--- src/rtl/jtkicker_pkg.sv ---
// Shared definitions for the Kicker object RAM arbiter: FSM states and data width.
package jtkicker_pkg;

    localparam int unsigned OBJ_DW = 8;

    typedef enum logic [2:0] {
        ST_IDLE,
        ST_VID,
        ST_CPU_RD,
        ST_CPU_WR,
        ST_RDWAIT
    } obj_st_e;

endpackage

--- src/rtl/jtkicker_objbank.sv ---
// Object RAM bank selection: LVBL falling-edge sampling of obj_frame with the swap held off while a transfer is in flight.
// JTKICKER_OBJ_DBUF_EN enables double buffering; otherwise both sides use bank 0.
module jtkicker_objbank (
    input  logic clk,
    input  logic rstn,
    input  logic lvbl,
    input  logic obj_frame,
    input  logic busy,
    output logic cpu_bank,
    output logic vid_bank
);

`ifdef JTKICKER_OBJ_DBUF_EN
    logic lvbl_l;
    logic swap_pend;
    logic frame_l;
    logic lvbl_fall_c;
    logic swap_c;
    logic frame_c;

    // A pending swap keeps the frame captured at the edge, not the live latch value
    always_comb begin
        lvbl_fall_c = lvbl_l & ~lvbl;
        frame_c     = lvbl_fall_c ? obj_frame : frame_l;
        swap_c      = (lvbl_fall_c | swap_pend) & ~busy;
    end

    always_ff @(posedge clk or negedge rstn) begin
        if (!rstn) begin
            lvbl_l    <= 1'b0;
            swap_pend <= 1'b0;
            frame_l   <= 1'b0;
            cpu_bank  <= 1'b0;
            vid_bank  <= 1'b1;
        end else begin
            lvbl_l <= lvbl;
            if (lvbl_fall_c) frame_l <= obj_frame;
            if (swap_c) begin
                cpu_bank  <= frame_c;
                vid_bank  <= ~frame_c;
                swap_pend <= 1'b0;
            end else if (lvbl_fall_c) begin
                swap_pend <= 1'b1;
            end
        end
    end
`else
    logic unused_ok;
    assign unused_ok = ^{clk, rstn, lvbl, obj_frame, busy};
    assign cpu_bank  = 1'b0;
    assign vid_bank  = 1'b0;
`endif

endmodule

--- src/rtl/jtkicker_objarb.sv ---
// Object RAM arbiter between the 6809 bus and the object line scanner, with CPU starvation limit.
// JTKICKER_OBJ_DBUF_EN selects double-buffered banks (see jtkicker_objbank).
module jtkicker_objarb
    import jtkicker_pkg::*;
#(
    parameter int unsigned AW       = 10,
    parameter int unsigned CPU_MAXW = 3
) (
    input  logic              clk,
    input  logic              rstn,
    input  logic              cpu_cen,
    input  logic              cpu_cs,
    input  logic              cpu_rnw,
    input  logic [AW-1:0]     cpu_addr,
    input  logic [OBJ_DW-1:0] cpu_wdata,
    output logic [OBJ_DW-1:0] cpu_rdata,
    output logic              cpu_wait,
    input  logic              obj_frame,
    input  logic              LVBL,
    input  logic              vid_req,
    input  logic [AW-1:0]     vid_addr,
    output logic [OBJ_DW-1:0] vid_rdata,
    output logic              vid_ok,
    output logic [AW:0]       ram_addr,
    output logic [OBJ_DW-1:0] ram_wdata,
    output logic              ram_we,
    input  logic [OBJ_DW-1:0] ram_rdata
);

    localparam int unsigned SW = (CPU_MAXW < 1) ? 1 : $clog2(CPU_MAXW + 1);

    obj_st_e           state, state_nxt;
    logic              rd_cpu, rd_cpu_nxt;
    logic [SW-1:0]     starve, starve_nxt;
    logic              req_rnw;
    logic [AW-1:0]     req_addr;
    logic [OBJ_DW-1:0] req_wdata;
    logic              latch_c;
    logic              busy_c;
    logic              cpu_bank;
    logic              vid_bank;

    logic [OBJ_DW-1:0] cpu_rdata_nxt, vid_rdata_nxt, ram_wdata_nxt;
    logic [AW:0]       ram_addr_nxt;
    logic              cpu_wait_nxt, vid_ok_nxt, ram_we_nxt;

    assign latch_c = cpu_cen & cpu_cs & ~cpu_wait;
    assign busy_c  = (state != ST_IDLE);

    jtkicker_objbank u_bank (
        .clk       (clk),
        .rstn      (rstn),
        .lvbl      (LVBL),
        .obj_frame (obj_frame),
        .busy      (busy_c),
        .cpu_bank  (cpu_bank),
        .vid_bank  (vid_bank)
    );

    // Next state and registered outputs; cpu_wait doubles as the CPU pending flag
    always_comb begin
        state_nxt     = state;
        rd_cpu_nxt    = rd_cpu;
        starve_nxt    = starve;
        cpu_rdata_nxt = cpu_rdata;
        vid_rdata_nxt = vid_rdata;
        ram_addr_nxt  = ram_addr;
        ram_wdata_nxt = ram_wdata;
        cpu_wait_nxt  = cpu_wait | latch_c;
        vid_ok_nxt    = 1'b0;
        ram_we_nxt    = 1'b0;
        case (state)
            ST_IDLE: begin
                if (cpu_wait && (!vid_req || starve == SW'(CPU_MAXW))) begin
                    ram_addr_nxt = {cpu_bank, req_addr};
                    starve_nxt   = '0;
                    if (req_rnw) begin
                        state_nxt = ST_CPU_RD;
                    end else begin
                        state_nxt     = ST_CPU_WR;
                        ram_we_nxt    = 1'b1;
                        ram_wdata_nxt = req_wdata;
                    end
                end else if (vid_req) begin
                    state_nxt    = ST_VID;
                    ram_addr_nxt = {vid_bank, vid_addr};
                    if (cpu_wait) starve_nxt = starve + SW'(1);
                end
            end
            ST_VID: begin
                state_nxt  = ST_RDWAIT;
                rd_cpu_nxt = 1'b0;
            end
            ST_CPU_RD: begin
                state_nxt  = ST_RDWAIT;
                rd_cpu_nxt = 1'b1;
            end
            ST_CPU_WR: begin
                state_nxt    = ST_IDLE;
                cpu_wait_nxt = 1'b0;
            end
            ST_RDWAIT: begin
                state_nxt = ST_IDLE;
                if (rd_cpu) begin
                    cpu_rdata_nxt = ram_rdata;
                    cpu_wait_nxt  = 1'b0;
                end else begin
                    vid_rdata_nxt = ram_rdata;
                    vid_ok_nxt    = 1'b1;
                end
            end
            default: state_nxt = ST_IDLE;
        endcase
    end

    always_ff @(posedge clk or negedge rstn) begin
        if (!rstn) begin
            state     <= ST_IDLE;
            rd_cpu    <= 1'b0;
            starve    <= '0;
            req_rnw   <= 1'b1;
            req_addr  <= '0;
            req_wdata <= '0;
            cpu_rdata <= '0;
            cpu_wait  <= 1'b0;
            vid_rdata <= '0;
            vid_ok    <= 1'b0;
            ram_addr  <= '0;
            ram_wdata <= '0;
            ram_we    <= 1'b0;
        end else begin
            state     <= state_nxt;
            rd_cpu    <= rd_cpu_nxt;
            starve    <= starve_nxt;
            cpu_rdata <= cpu_rdata_nxt;
            cpu_wait  <= cpu_wait_nxt;
            vid_rdata <= vid_rdata_nxt;
            vid_ok    <= vid_ok_nxt;
            ram_addr  <= ram_addr_nxt;
            ram_wdata <= ram_wdata_nxt;
            ram_we    <= ram_we_nxt;
            if (latch_c) begin
                req_rnw   <= cpu_rnw;
                req_addr  <= cpu_addr;
                req_wdata <= cpu_wdata;
            end
        end
    end

endmodule

--- config.mk ---
export PLATFORM = asap7
export DESIGN_NAME = jtkicker_objarb
export DESIGN_NICKNAME = d
export VERILOG_FILES = /design/src/rtl/jtkicker_pkg.sv /design/src/rtl/jtkicker_objbank.sv /design/src/rtl/jtkicker_objarb.sv
export SDC_FILE = /design/constraint.sdc
export NUM_CORES = 1
export LEC_CHECK = 0
export BUFFER_PORTS_ARGS = -buffer_cell BUFx2_ASAP7_75t_R
export CAP_MARGIN = 30
export CORE_ASPECT_RATIO = 1.4
export CORE_MARGIN = 2.5
export CORE_UTILIZATION = 59
export CORNER = TC
export DETAILED_ROUTE_END_ITERATION = 6
export PLACE_DENSITY = 0.85
export SYNTH_ARGS = -nofsm -noshare
export SYNTH_HDL_FRONTEND = slang
export SYNTH_SLANG_ARGS = --single-unit
--- constraint.sdc ---
# times in ps, capacitances in fF
create_clock -name clk -period 550 [get_ports clk]
set_input_delay 27.5 -clock clk [delete_from_list [all_inputs] [get_ports clk]]
set_output_delay 27.5 -clock clk [all_outputs]
set_load 10 [all_outputs]
--- asap7_excerpts/config.mk ---
# Some lines of asap7/config.mk
# A value set with ?= is a default, which the design's own settings replace.
export DONT_USE_CELLS          = *x1p*_ASAP7* *xp*_ASAP7*
export DONT_USE_CELLS          += SDF* ICG*
export IO_PLACER_H             ?= M4
export IO_PLACER_V             ?= M5
export MIN_ROUTING_LAYER       ?= M2
export MIN_CLK_ROUTING_LAYER   ?= M4
export MAX_ROUTING_LAYER       ?= M7
--- asap7_excerpts/tech.lef ---
# Some lines of asap7/lef/asap7_tech_1x_201209.lef
LAYER M1
  TYPE ROUTING ;
  DIRECTION VERTICAL ;
  PITCH 0.036 ;
  WIDTH 0.018 ;
END M1
LAYER M2
  TYPE ROUTING ;
  DIRECTION HORIZONTAL ;
  WIDTH 0.018 ;
  PITCH 0.045 0.036 ;
END M2
LAYER M3
  TYPE ROUTING ;
  DIRECTION VERTICAL ;
  PITCH 0.036 ;
  WIDTH 0.018 ;
END M3
LAYER M4
  TYPE ROUTING ;
  DIRECTION HORIZONTAL ;
  PITCH 0.048 ;
  WIDTH 0.024 ;
END M4
LAYER M5
  TYPE ROUTING ;
  DIRECTION VERTICAL ;
  PITCH 0.048 ;
  WIDTH 0.024 ;
END M5
LAYER M6
  TYPE ROUTING ;
  DIRECTION HORIZONTAL ;
  PITCH 0.064 ;
  WIDTH 0.032 ;
END M6
LAYER M7
  TYPE ROUTING ;
  DIRECTION VERTICAL ;
  PITCH 0.064 ;
  WIDTH 0.032 ;
  TYPE ROUTING ;
  DIRECTION VERTICAL ;
END M7
# Some lines of asap7/lef/asap7sc7p5t_28_R_1x_220121a.lef
SITE asap7sc7p5t
  CLASS CORE ;
  SIZE 0.054 BY 0.270 ;
END asap7sc7p5t
--- asap7_excerpts/setRC.tcl ---
# Some lines of asap7/setRC.tcl
# kohm/um and fF/um, for estimates until the routed wires are extracted.
set_layer_rc -layer M2 -resistance 4.62311E-02 -capacitance 1.84542E-01
set_layer_rc -layer M3 -resistance 3.63251E-02 -capacitance 1.53955E-01
set_layer_rc -layer M4 -resistance 2.03083E-02 -capacitance 1.89434E-01
set_layer_rc -layer M5 -resistance 1.93005E-02 -capacitance 1.71593E-01
set_layer_rc -layer M6 -resistance 1.18619E-02 -capacitance 1.76146E-01
set_layer_rc -layer M7 -resistance 1.25311E-02 -capacitance 1.47030E-01
set_wire_rc -signal -resistance 3.23151E-02 -capacitance 1.73323E-01
set_wire_rc -clock -resistance 5.13971E-02 -capacitance 1.44549E-01
--- asap7_excerpts/cells.lib ---
/* Excerpt of the cell library that the flow read, with its values unchanged. Cells: for some kinds
   of gate, the type with the most total area after synthesis of run 1. Some cells of the worst
   setup path after synthesis of run 1 are included. Some of that path's arcs have their delay
   table, in full. The other tables are samples, cut to their first index points. All files have the
   units and conditions of the first. Everything else is left out. */
/* asap7/lib/NLDM/asap7sc7p5t_AO_RVT_TT_nldm_211120.lib.gz */
library (asap7sc7p5t_AO_RVT_TT_nldm_211120) {
  delay_model : table_lookup;
  capacitive_load_unit (1,ff);
  leakage_power_unit : "1pW";
  time_unit : "1ps";
  voltage_unit : "1V";
  input_threshold_pct_fall : 50;
  input_threshold_pct_rise : 50;
  nom_temperature : 25;
  nom_voltage : 0.7;
  output_threshold_pct_fall : 50;
  output_threshold_pct_rise : 50;
  slew_lower_threshold_pct_fall : 10;
  slew_lower_threshold_pct_rise : 10;
  slew_upper_threshold_pct_fall : 90;
  slew_upper_threshold_pct_rise : 90;
  operating_conditions (PVT_0P7V_25C) {
    process : 1;
    temperature : 25;
    voltage : 0.7;
  }
  cell (AO21x1_ASAP7_75t_R) {
    area : 0.08748;
    leakage_power () {
      value : 121.333;
    }
    pin (Y) {
      direction : output;
      function : "(A1 * A2) + (B)";
    }
    pin (A1) {
      direction : input;
      capacitance : 0.556025;
    }
    pin (A2) {
      direction : input;
      capacitance : 0.57002;
    }
    pin (B) {
      direction : input;
      capacitance : 0.570737;
    }
  }
}
/* asap7/lib/NLDM/asap7sc7p5t_INVBUF_RVT_TT_nldm_220122.lib.gz */
library (asap7sc7p5t_INVBUF_RVT_TT_nldm_211120) {
  lu_table_template (delay_template_7x7_x1) {
    variable_1 : input_net_transition;
    variable_2 : total_output_net_capacitance;
  }
  cell (BUFx3_ASAP7_75t_R) {
    area : 0.08748;
    pin (Y) {
      direction : output;
      function : "A";
      timing () {
        related_pin : "A";
        timing_sense : positive_unate;
        timing_type : combinational;
        cell_fall (delay_template_7x7_x1) {
          index_1 ("5, 10, 20, 40, 80, 160, 320");
          index_2 ("1.44, 2.88, 5.76, 11.52, 23.04, 46.08, 92.16");
          values ( \
            "16.6395, 18.8667, 22.6254, 29.2754, 41.9648, 67.0208, 116.975", \
            "18.3329, 20.5664, 24.3236, 30.9962, 43.6936, 68.7655, 118.733", \
            "22.0225, 24.2364, 27.9728, 34.4761, 47.1618, 72.2073, 122.171", \
            "28.2286, 30.5576, 34.4179, 41.1153, 53.6814, 78.6843, 128.637", \
            "36.802, 39.3076, 43.3931, 50.3196, 63.009, 88.0221, 137.98", \
            "48.5232, 51.374, 55.7983, 62.9923, 75.8811, 100.929, 150.946", \
            "64.3952, 67.6884, 72.6856, 80.5673, 93.6845, 118.575, 168.232" \
          );
        }
      }
    }
    pin (A) {
      direction : input;
      capacitance : 0.62959;
    }
  }
  cell (INVx1_ASAP7_75t_R) {
    area : 0.04374;
    leakage_power () {
      value : 51.1588;
    }
    pin (Y) {
      direction : output;
      function : "!A";
    }
    pin (A) {
      direction : input;
      capacitance : 0.619928;
    }
  }
}
/* asap7/lib/NLDM/asap7sc7p5t_OA_RVT_TT_nldm_211120.lib.gz */
library (asap7sc7p5t_OA_RVT_TT_nldm_211120) {
  cell (OA21x2_ASAP7_75t_R) {
    area : 0.10206;
    leakage_power () {
      value : 177.822;
    }
    pin (Y) {
      direction : output;
      function : "(A1 * B) + (A2 * B)";
    }
    pin (A1) {
      direction : input;
      capacitance : 0.554684;
    }
    pin (A2) {
      direction : input;
      capacitance : 0.584891;
    }
    pin (B) {
      direction : input;
      capacitance : 0.572654;
    }
  }
}
/* asap7/lib/NLDM/asap7sc7p5t_SEQ_RVT_TT_nldm_220123.lib */
library (asap7sc7p5t_SEQ_RVT_TT_nldm_220123) {
  lu_table_template (delay_template_7x7) {
    variable_1 : input_net_transition;
    variable_2 : total_output_net_capacitance;
  }
  power_lut_template (passive_power_template_7x1) {
    variable_1 : input_transition_time;
  }
  cell (DFFASRHQNx1_ASAP7_75t_R) {
    area : 0.37908;
    leakage_power () {
      value : 288.555;
    }
    pin (QN) {
      direction : output;
      function : "IQN";
      timing () {
        related_pin : "CLK";
        timing_sense : non_unate;
        timing_type : rising_edge;
        cell_fall (delay_template_7x7) {
          index_1 ("5, 10, 20, 40, 80, 160, 320");
          index_2 ("0.72, 1.44, 2.88, 5.76, 11.52, 23.04, 46.08");
          values ( \
            "52.3163, 58.133, 67.2161, 80.6453, 102.26, 141.037, 216.121", \
            "54.0278, 59.8579, 68.9454, 82.3745, 103.994, 142.767, 217.848", \
            "57.3852, 63.2169, 72.3062, 85.7377, 107.359, 146.133, 221.215", \
            "63.0432, 68.8819, 77.9739, 91.4094, 113.046, 151.79, 226.828", \
            "71.2421, 77.1001, 86.1947, 99.6339, 121.274, 160.028, 235.072", \
            "82.509, 88.3227, 97.4044, 110.844, 132.466, 171.227, 246.26", \
            "97.6352, 103.419, 112.47, 125.896, 147.549, 186.348, 261.403" \
          );
        }
      }
    }
    pin (CLK) {
      direction : input;
      capacitance : 0.462899;
      internal_power () {
        when : "(!D * !RESETN * !SETN * !QN)";
        rise_power (passive_power_template_7x1) {
          index_1 ("5, 10");
          values ( \
            "0.267014, 0.264108" \
          );
        }
      }
    }
    pin (D) {
      direction : input;
      capacitance : 0.561679;
    }
    pin (RESETN) {
      direction : input;
      capacitance : 0.73979;
    }
    pin (SETN) {
      direction : input;
      capacitance : 1.07945;
    }
    ff (IQN,IQNN) {
      clear : "!SETN";
      clocked_on : "CLK";
      next_state : "!D";
      preset : "!RESETN";
    }
  }
}
/* asap7/lib/NLDM/asap7sc7p5t_SIMPLE_RVT_TT_nldm_211120.lib.gz */
library (asap7sc7p5t_SIMPLE_RVT_TT_nldm_211120) {
  lu_table_template (delay_template_7x7_x1) {
    variable_1 : input_net_transition;
    variable_2 : total_output_net_capacitance;
  }
  cell (NOR2x1_ASAP7_75t_R) {
    area : 0.08748;
    leakage_power () {
      value : 82.0628;
    }
    pin (Y) {
      direction : output;
      function : "(!A * !B)";
    }
    pin (A) {
      direction : input;
      capacitance : 1.00136;
    }
    pin (B) {
      direction : input;
      capacitance : 1.01718;
    }
  }
  cell (OR4x1_ASAP7_75t_R) {
    area : 0.10206;
    pin (Y) {
      direction : output;
      function : "(A) + (B) + (C) + (D)";
      timing () {
        related_pin : "D";
        timing_sense : positive_unate;
        timing_type : combinational;
        cell_fall (delay_template_7x7_x1) {
          index_1 ("5, 10, 20, 40, 80, 160, 320");
          index_2 ("0.72, 1.44, 2.88, 5.76, 11.52, 23.04, 46.08");
          values ( \
            "36.674, 40.7448, 47.3437, 58.3922, 78.1093, 115.792, 190.54", \
            "37.6846, 41.7428, 48.3407, 59.393, 79.099, 116.809, 191.546", \
            "39.549, 43.6281, 50.2253, 61.2706, 80.98, 118.685, 193.412", \
            "42.9612, 47.0284, 53.5922, 64.6341, 84.3385, 122.039, 196.768", \
            "47.8582, 52.0525, 58.8766, 70.0989, 89.9795, 127.712, 202.461", \
            "54.7942, 59.236, 66.3184, 77.8726, 98.0583, 136.125, 210.858", \
            "65.7483, 70.5089, 78.165, 90.1969, 110.737, 148.931, 224.166" \
          );
        }
      }
    }
    pin (A) {
      direction : input;
      capacitance : 0.596175;
    }
    pin (B) {
      direction : input;
      capacitance : 0.551855;
    }
    pin (C) {
      direction : input;
      capacitance : 0.547777;
    }
    pin (D) {
      direction : input;
      capacitance : 0.567232;
    }
  }
}
== Word-level counts from Yosys, hierarchy flattened ==
Index checks and enable logic that the tools add are counted.
Widths: inputs -> output; s select.
Cells by class
  add/subtract/negate cells: 1
  equal/unequal tests: 6
  muxes and demuxes: 17
  bitwise logic cells: 6
  reductions and logical operators: 13
Operators by type and width (number)
  $mux 11: 2
  $mux 1: 7
  $eq 3x2->1 const B: 2
  $mux 2: 3
  $mux 3: 2
  $pmux 3 s2: 1
  $reduce_and 2->1: 3
  $reduce_and 3->1: 2
  $reduce_bool 2->1: 3
  $pmux 1 s2: 2
  $eq 3x1->1 const B: 1
  $eq 3x3->1 const B: 1
  $logic_not 3->1: 1
  $ne 3x3->1 const B: 1
  $not 1->1: 3
  $add 2x1->2 const B: 1
  $and 1x1->1: 2
  $eq 2x2->1 const B: 1
  $reduce_or 2->1: 1
  $logic_and 1x1->1: 1
  $logic_not 1->1: 1
  $logic_or 1x1->1: 1
  $or 1x1->1: 1
Storage, ports and cells
  flip-flop bits (word level): 63
  input bits: 44
  output and inout bits: 38
  word-level logic and storage cells: 56

== Logic depth before layout (Yosys ltp) ==
Gate-level depths: netlist of run 1.
  depth in word-level cells: 5
  depth in mapped cells: 6
  mapped depth without buffers: 4

== Hierarchy ==
Synthesis of run 1 repeated with hierarchy kept, for this count alone.
Unflattened totals
  cells, all modules: 274
  area, all modules: 42.049 um^2
By module, submodules not included
  jtkicker_objarb: times used 1, cells an instance 271, area each 41.859 um^2, seq. area each 23.882 um^2
  jtkicker_objbank: times used 1, cells an instance 3, area each 0.190 um^2, seq. area each 0.000 um^2

== Worst setup path before layout of run 1 ==
OpenSTA, ideal clock, no wires.
  path kind: register to register
  from: reg starve[0]
  to: reg ram_wdata[0]
  library setup time: 28.5 ps
  arrival: 185.0 ps
  data required time: 521.5 ps
  slack: 336.4 ps
  stages on the path, launching flop included: 5
  buffers on the path: 1
  period minus slack after synthesis: 213.6 ps
  cells stage by stage: DFFASRHQNx1 > OA21x2 > OR4x1 > BUFx3 > AOI22x1
On the way
  longest elaborated chain between the ends: 4
RTL lines
  from (decl): RTL line jtkicker_objarb.sv:34  | logic [SW-1:0] starve, starve_nxt;
  from (signal assigned): RTL line jtkicker_objarb.sv:134  | starve <= starve_nxt;
  $eq 2x2->1: RTL line jtkicker_objarb.sv:74  | if (cpu_wait && (!vid_req || starve == SW'(CPU_MAXW))) begin
  $logic_or 1x1->1: RTL line jtkicker_objarb.sv:74
  $logic_and 1x1->1: RTL line jtkicker_objarb.sv:74
  $reduce_and 3->1 (no source line)
  to (signal assigned): RTL line jtkicker_objarb.sv:140  | ram_wdata <= ram_wdata_nxt;
  to (decl): RTL line jtkicker_objarb.sv:25  | output logic [OBJ_DW-1:0] ram_wdata,
No other way between the ends.
A chain may end at the register's enable or synchronous reset.

== Final worst setup path of run 1 ==
  from: reg state[2]
  to: reg ram_wdata[4]
On the way
  longest elaborated chain between the ends: 2
RTL lines
  from (decl): RTL line jtkicker_objarb.sv:32  | obj_st_e state, state_nxt;
  from (signal assigned): RTL line jtkicker_objarb.sv:132  | state <= state_nxt;
  $logic_not 3->1: RTL line jtkicker_objarb.sv:72  | case (state)
  $reduce_and 3->1 (no source line)
No other way between the ends.

== Use of the excerpt's cells after synthesis of run 1 ==
Cells by type
  DFFASRHQNx1: number 62, area 23.503 um^2
  NOR2x1: number 30, area 2.624 um^2
  OA21x2: number 23, area 2.347 um^2
  INVx1: number 45, area 1.968 um^2
  AO21x1: number 19, area 1.662 um^2
  OR4x1: number 11, area 1.123 um^2
  BUFx3: number 3, area 0.262 um^2
  other types (26): number 95, area 10.964 um^2
  total: number 288, area 44.454 um^2

== Cell delays on the worst setup path before layout of run 1 ==
OpenSTA, ideal clock, no wires.
Start of the path
  path kind: register to register
  clock arrival at the launching flip-flop: 0.0 ps
Arc by arc
  DFFASRHQNx1: arc CLK to QN, edges rise to fall, input slew 0.0 ps, fanout 5, load 3.31 fF, arc delay 67.5 ps, output arrival 67.5 ps
  OA21x2: arc A1 to Y, edges fall to fall, input slew 40.9 ps, fanout 3, load 1.69 fF, arc delay 33.0 ps, output arrival 100.5 ps
  OR4x1: arc D to Y, edges fall to fall, input slew 12.8 ps, fanout 1, load 0.63 fF, arc delay 37.7 ps, output arrival 138.2 ps
  BUFx3: arc A to Y, edges fall to fall, input slew 13.4 ps, fanout 9, load 9.78 fF, arc delay 30.2 ps, output arrival 168.4 ps
  AOI22x1: arc A2 to Y, edges fall to rise, input slew 26.2 ps, fanout 1, load 0.56 fF, arc delay 16.7 ps, output arrival 185.0 ps
End of the path
  arrival: 185.0 ps
  data required time: 521.5 ps
  slack: 336.4 ps

==> flow_summary.toml, run 1 <==
[status]
status = "finished, final reports clean"

[timing]
hold_violations = 0
max_freq_mhz = 3430
slew_headroom_pct = 35.8
finClkSkew_ps = 5.23
min_period_ps = 291
drv_slew = 0
setup_tns_ps = 0
final-setup-viol-count = 0
finalCritPeriodShare_pct = 52.9
rsz0062_at_grt = "false"
tightest_slew_ps = 206

[yosys]
synth_area_leaders = "DFFASRHQNx1, NOR2x1, OA21x2"
yosysSeqAreaShare_pct = 52.9
yosys_warnings = 1
postSynth.asyncResetShare_pct = 100
synthTopCellsByCount = "DFFASRHQNx1, INVx1, NOR2x1"
syn_area_per_cell_um2 = 0.154
synth_cell_type_count = 33
syn_inst = 288
synth_ff_type = "DFFASRHQNx1"
ys_ff_latch = 62
synth_most_common_cell = "DFFASRHQNx1"
yosys.area.top_type = "DFFASRHQNx1"
netlist_area_um2 = 44.5
netlist.area_leader.share_pct = 52.9

[floorplan]
ios = 82
dieArea_um2 = 188
die_h_um = 15.3
core_um2 = 72.8
die_x_um = 12.3
start_util_pct = 61.0
rows = 37

[routing]
drt-total-wl_um = 974
vias = 3327
m4_length_um = 116
route.detailed.drc = 0
dr_wl_m3_um = 470
wl_m2_um = 313
wl_per_cell_um = 1.76
first_pass_iters = 4
viasPerCell = 6.02
drtIter0Drc = 135
ant_nets = 0

[global_route]
grt_pass1_wl_um = 1560
gr-total-overflow = 0
grt_pass1_vias = 3144
track_usage_pct = 6.47
grt_max_degree = 47

[pwr]
p_seq_share_pct = 33.7
p_int_uw = 452
power_density_mw_per_mm2 = 14100
power.switching_uw = 378
vdd_ir_drop_max_uv = 3190
total_leakage_power_uw = 0.0367
p_clk_share_pct = 12.4
swShare_pct = 45.5
combPwrFrac_pct = 53.9

[setup_path]
critical_path_class = "flip-flop to flip-flop"
cp.required_ps = 592
cp.arrival_ps = 333
rr_startpoint = "state[2]$_DFFE_PN0P_"
cp-start-kind = "flip-flop"
crit_fanout = 16
crit_path_end_kind = "flip-flop"
crit_path_start = "state[2]$_DFFE_PN0P_"

[cells_and_area]
drive_above_1_share_pct = 44.3
fin_cells = 553
nets = 518
antenna_cells = 0
area_growth_pct = 32.0
utilization_pct = 80.6

[clock_network]
cts_buffers = 9
postCtsSetupRepairBufs = 0
root_buffer = "BUFx2"
cts.htree.levels = 3
clk_latency_ps = 63
clkSlewWorstSetupHoldPaths_ps = 29
ctsHoldBuffers = 53
cts_tree = "built"
cts_resized = 0
cts_sinks = 62
cts_buffer_depth = 2

[place]
gp_congestion = 0.545
hpwl_um = 715
dp.cells = 481
place.port_buffers = 78

[flow_run]
max-cap-violations = 0

[worst_hold_path]
min_from = "cpu_cs"
hold_path_class = "primary input to flip-flop"
-- cells by family (layout without fill, tap and decap cells) --
group	after synthesis	after routing	synth area share, %
AO/OA/AOI/OAI	82	82	20.9
XOR/XNOR	1	1	0.361
buffers and inverters	69	199	10.1
flip-flops	62	62	52.9
other	2	63	0.197
AND/OR/NAND/NOR	72	72	15.6
-- registers in the layout, indices dropped and copies added, names as in the netlist, 2 cells and up --
name / flops
vid_rdata: 8
ram_wdata: 8
state: 3
starve: 2
ram_addr: 10
req_addr: 10
cpu_rdata: 8
req_wdata: 8
-- layout by cell type (no fill, tap or decap), types with 2 or more instances in the layout --
cell,instances
AO221x1,10
AO21x1,19
AND5x1,3
BUFx3,2
NOR2x1,30
BUFx10,2
INVx1,45
OR3x1,2
NAND2x1,2
DFFASRHQNx1,62
AND3x1,2
OA22x2,10
BUFx2,143
OR4x1,11
AND2x2,10
AOI22x1,6
INVx3,2
OA21x2,23
AOI21x1,2
AND4x1,7
TIEHIx1,62
AO21x2,10
BUFx8,4
-- final cells by class --
type / count / area [um^2]
Timing Repair Buffer: 136 / 9.94
Tie cell: 63 / 2.76
Clock inverter: 1 / 0.0729
Sequential cell: 62 / 23.5
Multi-Input combinational cell: 155 / 16.4
Clock buffer: 15 / 1.76
Tap cell: 74 / 2.16
Fill cell: 351 / 14.2
Inverter: 47 / 2.10
-- per-layer routing --
layer	track usage, %	up-vias	part of all wire (%)
M1	-	1278	-
M2	12.3	1745	32
M3	12.8	239	48
M4	3.14	65	12
M5	3.58	0	7.6
M6	0	0	0
M7	0	-	0
-- path summary, 6_finish.rpt --
kind	end	slack (ps)	cells past startpoint
worst max-delay path	ram_wdata[4]$_DFFE_PN0P_	259	3
worst min-delay path	cpu_wait$_DFF_PN0_	4	4
worst max register to register	ram_wdata[4]$_DFFE_PN0P_	259	3
worst min register to register	ram_wdata[2]$_DFFE_PN0P_	56	1
max in group asynchronous	req_rnw$_DFFE_PN1P_	397	3
min in group asynchronous	ram_addr[3]$_DFFE_PN0P_	10	2
-- critical path, cell delays in order (launching register included) --
cell and delay (ps):
DFFASRHQNx1 108, NAND3x1 46, OR4x1 86, AOI22x1 28
-- per-stage QoR --
stage          power, uW  area, um^2  hold slack, ps  setup slack (ps)
2_1_floorplan        667        47.1           0.832               336
3_3_place_gp         719        52.8            52.1               266
3_5_place_dp         726        52.8            52.2               265
4_1_cts              832        58.5           0.389               261
5_1_grt              858        58.7            1.66               249
6_report             830        58.7            4.25               259
-- power by group through the flow --
stage               Combinational (uW)  Sequential, uW  Clock (uW)
floorplan                          400             267           0
global placement                   437             282           0
detailed placement                 442             284           0
CTS                                449             280         103
global route                       466             284         107
finish                             447             279         103
No activity file was read; power rests on OpenSTA's default activity.
==> run 2: changes to the inputs <==
--- a/config.mk
+++ b/config.mk
@@ -9,10 +9,10 @@
 export CAP_MARGIN = 30
 export CORE_ASPECT_RATIO = 1.4
 export CORE_MARGIN = 2.5
-export CORE_UTILIZATION = 59
+export CORE_UTILIZATION = 55
 export CORNER = TC
 export DETAILED_ROUTE_END_ITERATION = 6
-export PLACE_DENSITY = 0.85
+export PLACE_DENSITY = 0.8
 export SYNTH_ARGS = -nofsm -noshare
 export SYNTH_HDL_FRONTEND = slang
 export SYNTH_SLANG_ARGS = --single-unit
==> constraint.sdc (replaced) <==
# times in ps, capacitances in fF
create_clock -name clk -period 288 [get_ports clk]
set_input_delay 14.4 -clock clk [delete_from_list [all_inputs] [get_ports clk]]
set_output_delay 14.4 -clock clk [all_outputs]
set_load 10 [all_outputs]
==> flow_summary.toml, run 2 (synthesis gave the netlist of run 1 again) <==
[status]
status = "finished, final reports clean"

[floorplan]
start_util_pct = 57.3
die_x_um = 12.6
ios = 82
die_h_um = 15.6
rows = 38
core_um2 = 77.6
dieArea_um2 = 197

[routing]
ant_nets = 0
viasPerCell = 5.93
wl_per_cell_um = 1.74
drtIter0Drc = 182
route.detailed.drc = 0
vias = 3564
drt-total-wl_um = 1050
first_pass_iters = 4

[setup_path]
max_stage_delay_ps = 91
crit_fanout = 9
cp-start-kind = "flip-flop"
slowest_stage = "DFFASRHQNx1"
critical_path_class = "flip-flop to flip-flop"
cp.required_ps = 333
worst-path-buf-inv = 0
cp_cell_sequence = "AND2x2, AND3x1, OA21x2"
cp.arrival_ps = 288
critPathTopFamily = "simple AND/OR/NAND/NOR gates"
crit_path_end_kind = "flip-flop"

[cells_and_area]
utilization_pct = 79.9
final_common_cell = "BUFx2"
fill_cells = 390
design_area_um2 = 62.0
antenna_cells = 0
multi_input_area_um2 = 16.4
register_area_um2 = 23.5
area_growth_pct = 39.4
drive_above_1_share_pct = 49.1
fin_cells = 601
top_regs = "ram_addr x10, req_addr x10"
layout_common_cells = "BUFx2, DFFASRHQNx1, TIEHIx1, INVx1, NOR2x1"
nets = 564

[global_route]
grt_pass1_wl_um = 1640
grt_max_degree = 39
track_usage_pct = 6.37
grt_pass1_vias = 3239
gr-total-overflow = 0

[timing]
rsz0062_at_grt = "false"
drv_slew = 0
max_freq_mhz = 4120
slew_headroom_pct = 59.9
final-setup-viol-count = 0
min_period_ps = 243
setup_tns_ps = 0
hold_violations = 0
finClkSkew_ps = 5.46
finalCritPeriodShare_pct = 84.4
tightest_slew_ps = 128

[flow_run]
max-cap-violations = 0

[clock_network]
cts_buffer_depth = 2
postCtsSetupRepairBufs = 0
cts.htree.levels = 3
cts_buffers = 9
clkSlewWorstSetupHoldPaths_ps = 32
cts_tree = "built"
root_buffer = "BUFx2"
clk_latency_ps = 63
cts_sinks = 62

[pwr]
power_uw = 1600
total_leakage_power_uw = 0.0398
swShare_pct = 45.7
p_seq_share_pct = 32.3
p_clk_share_pct = 11.0
power_density_mw_per_mm2 = 25800
vdd_ir_drop_max_uv = 6110
power.switching_uw = 732
p_int_uw = 870
combPwrFrac_pct = 56.7

[place]
hpwl_um = 723
place.port_buffers = 78
gp_congestion = 0.545
postPlaceCellArea_um2 = 53.3
dp.cells = 488

[worst_hold_path]
hold_path_class = "primary input to flip-flop"
-- run 2: power by group through the flow --
stage               clock [uW]  sequential [uW]  combinational [uW]
finish                     177              517                 908
detailed placement           0              526                 872
floorplan                    0              509                 765
global placement             0              524                 862
global route               187              525                 945
CTS                        177              517                 905
-- run 2: metal layers --
metal  GRT usage (%)  vias up  wire length (um)
M7                 0        -                 0
M6                 0        0                 0
M5              2.72        0                65
M4              3.03       59               125
M3              13.0      259               517
M2              12.4     1876               339
M1                 -     1370                 -
-- run 2: metrics by stage --
stage | worst slack, ps | hold slack, ps
global route | 36.5 | -0.216
detailed placement | 49.3 | 39.3
floorplan | 74.4 | -12.3
CTS | 44.8 | 0.263
global placement | 53.0 | 39.0
finish | 45.1 | 5.46
-- run 2: worst register-to-register path: stages, from the launching register on --
cell and delay, ps:
DFFASRHQNx1 91, AND2x2 45, AND3x1 55, OA21x2 34
-- run 2: worst paths after layout --
check | start | end | slack, ps | cells after the start
setup / recovery | state[1]$_DFFE_PN0P_ | cpu_rdata[6]$_DFFE_PN0P_ | 45 | 3
hold / removal | cpu_addr[9] | req_addr[9]$_DFFE_PN0P_ | 5 | 4
setup reg to reg | state[1]$_DFFE_PN0P_ | cpu_rdata[6]$_DFFE_PN0P_ | 45 | 3
hold reg to reg | ram_wdata[5]$_DFFE_PN0P_ | ram_wdata[5]$_DFFE_PN0P_ | 56 | 1
max in group asynchronous | rstn | req_addr[5]$_DFFE_PN0P_ | 214 | 5
min in group asynchronous | rstn | req_rnw$_DFFE_PN1P_ | 6 | 5
-- run 2: timing repair --
action / 4_1_cts / 5_1_grt
endpoints found under the hold margin: 69 / 21
gates resized for setup: 0 / 0
hold buffers: 76 / 21
-- run 2: final cells by class --
| type | count | area share [%] |
|---|---|---|
| clock inverter | 2 | 0.235 |
| sequential | 62 | 37.9 |
| multi-input combinational | 155 | 26.4 |
| inverter | 47 | 3.39 |
| tie | 63 | 4.45 |
| timing repair buffer | 182 | 21.7 |
| tap | 76 | 3.58 |
| clock buffer | 14 | 2.35 |
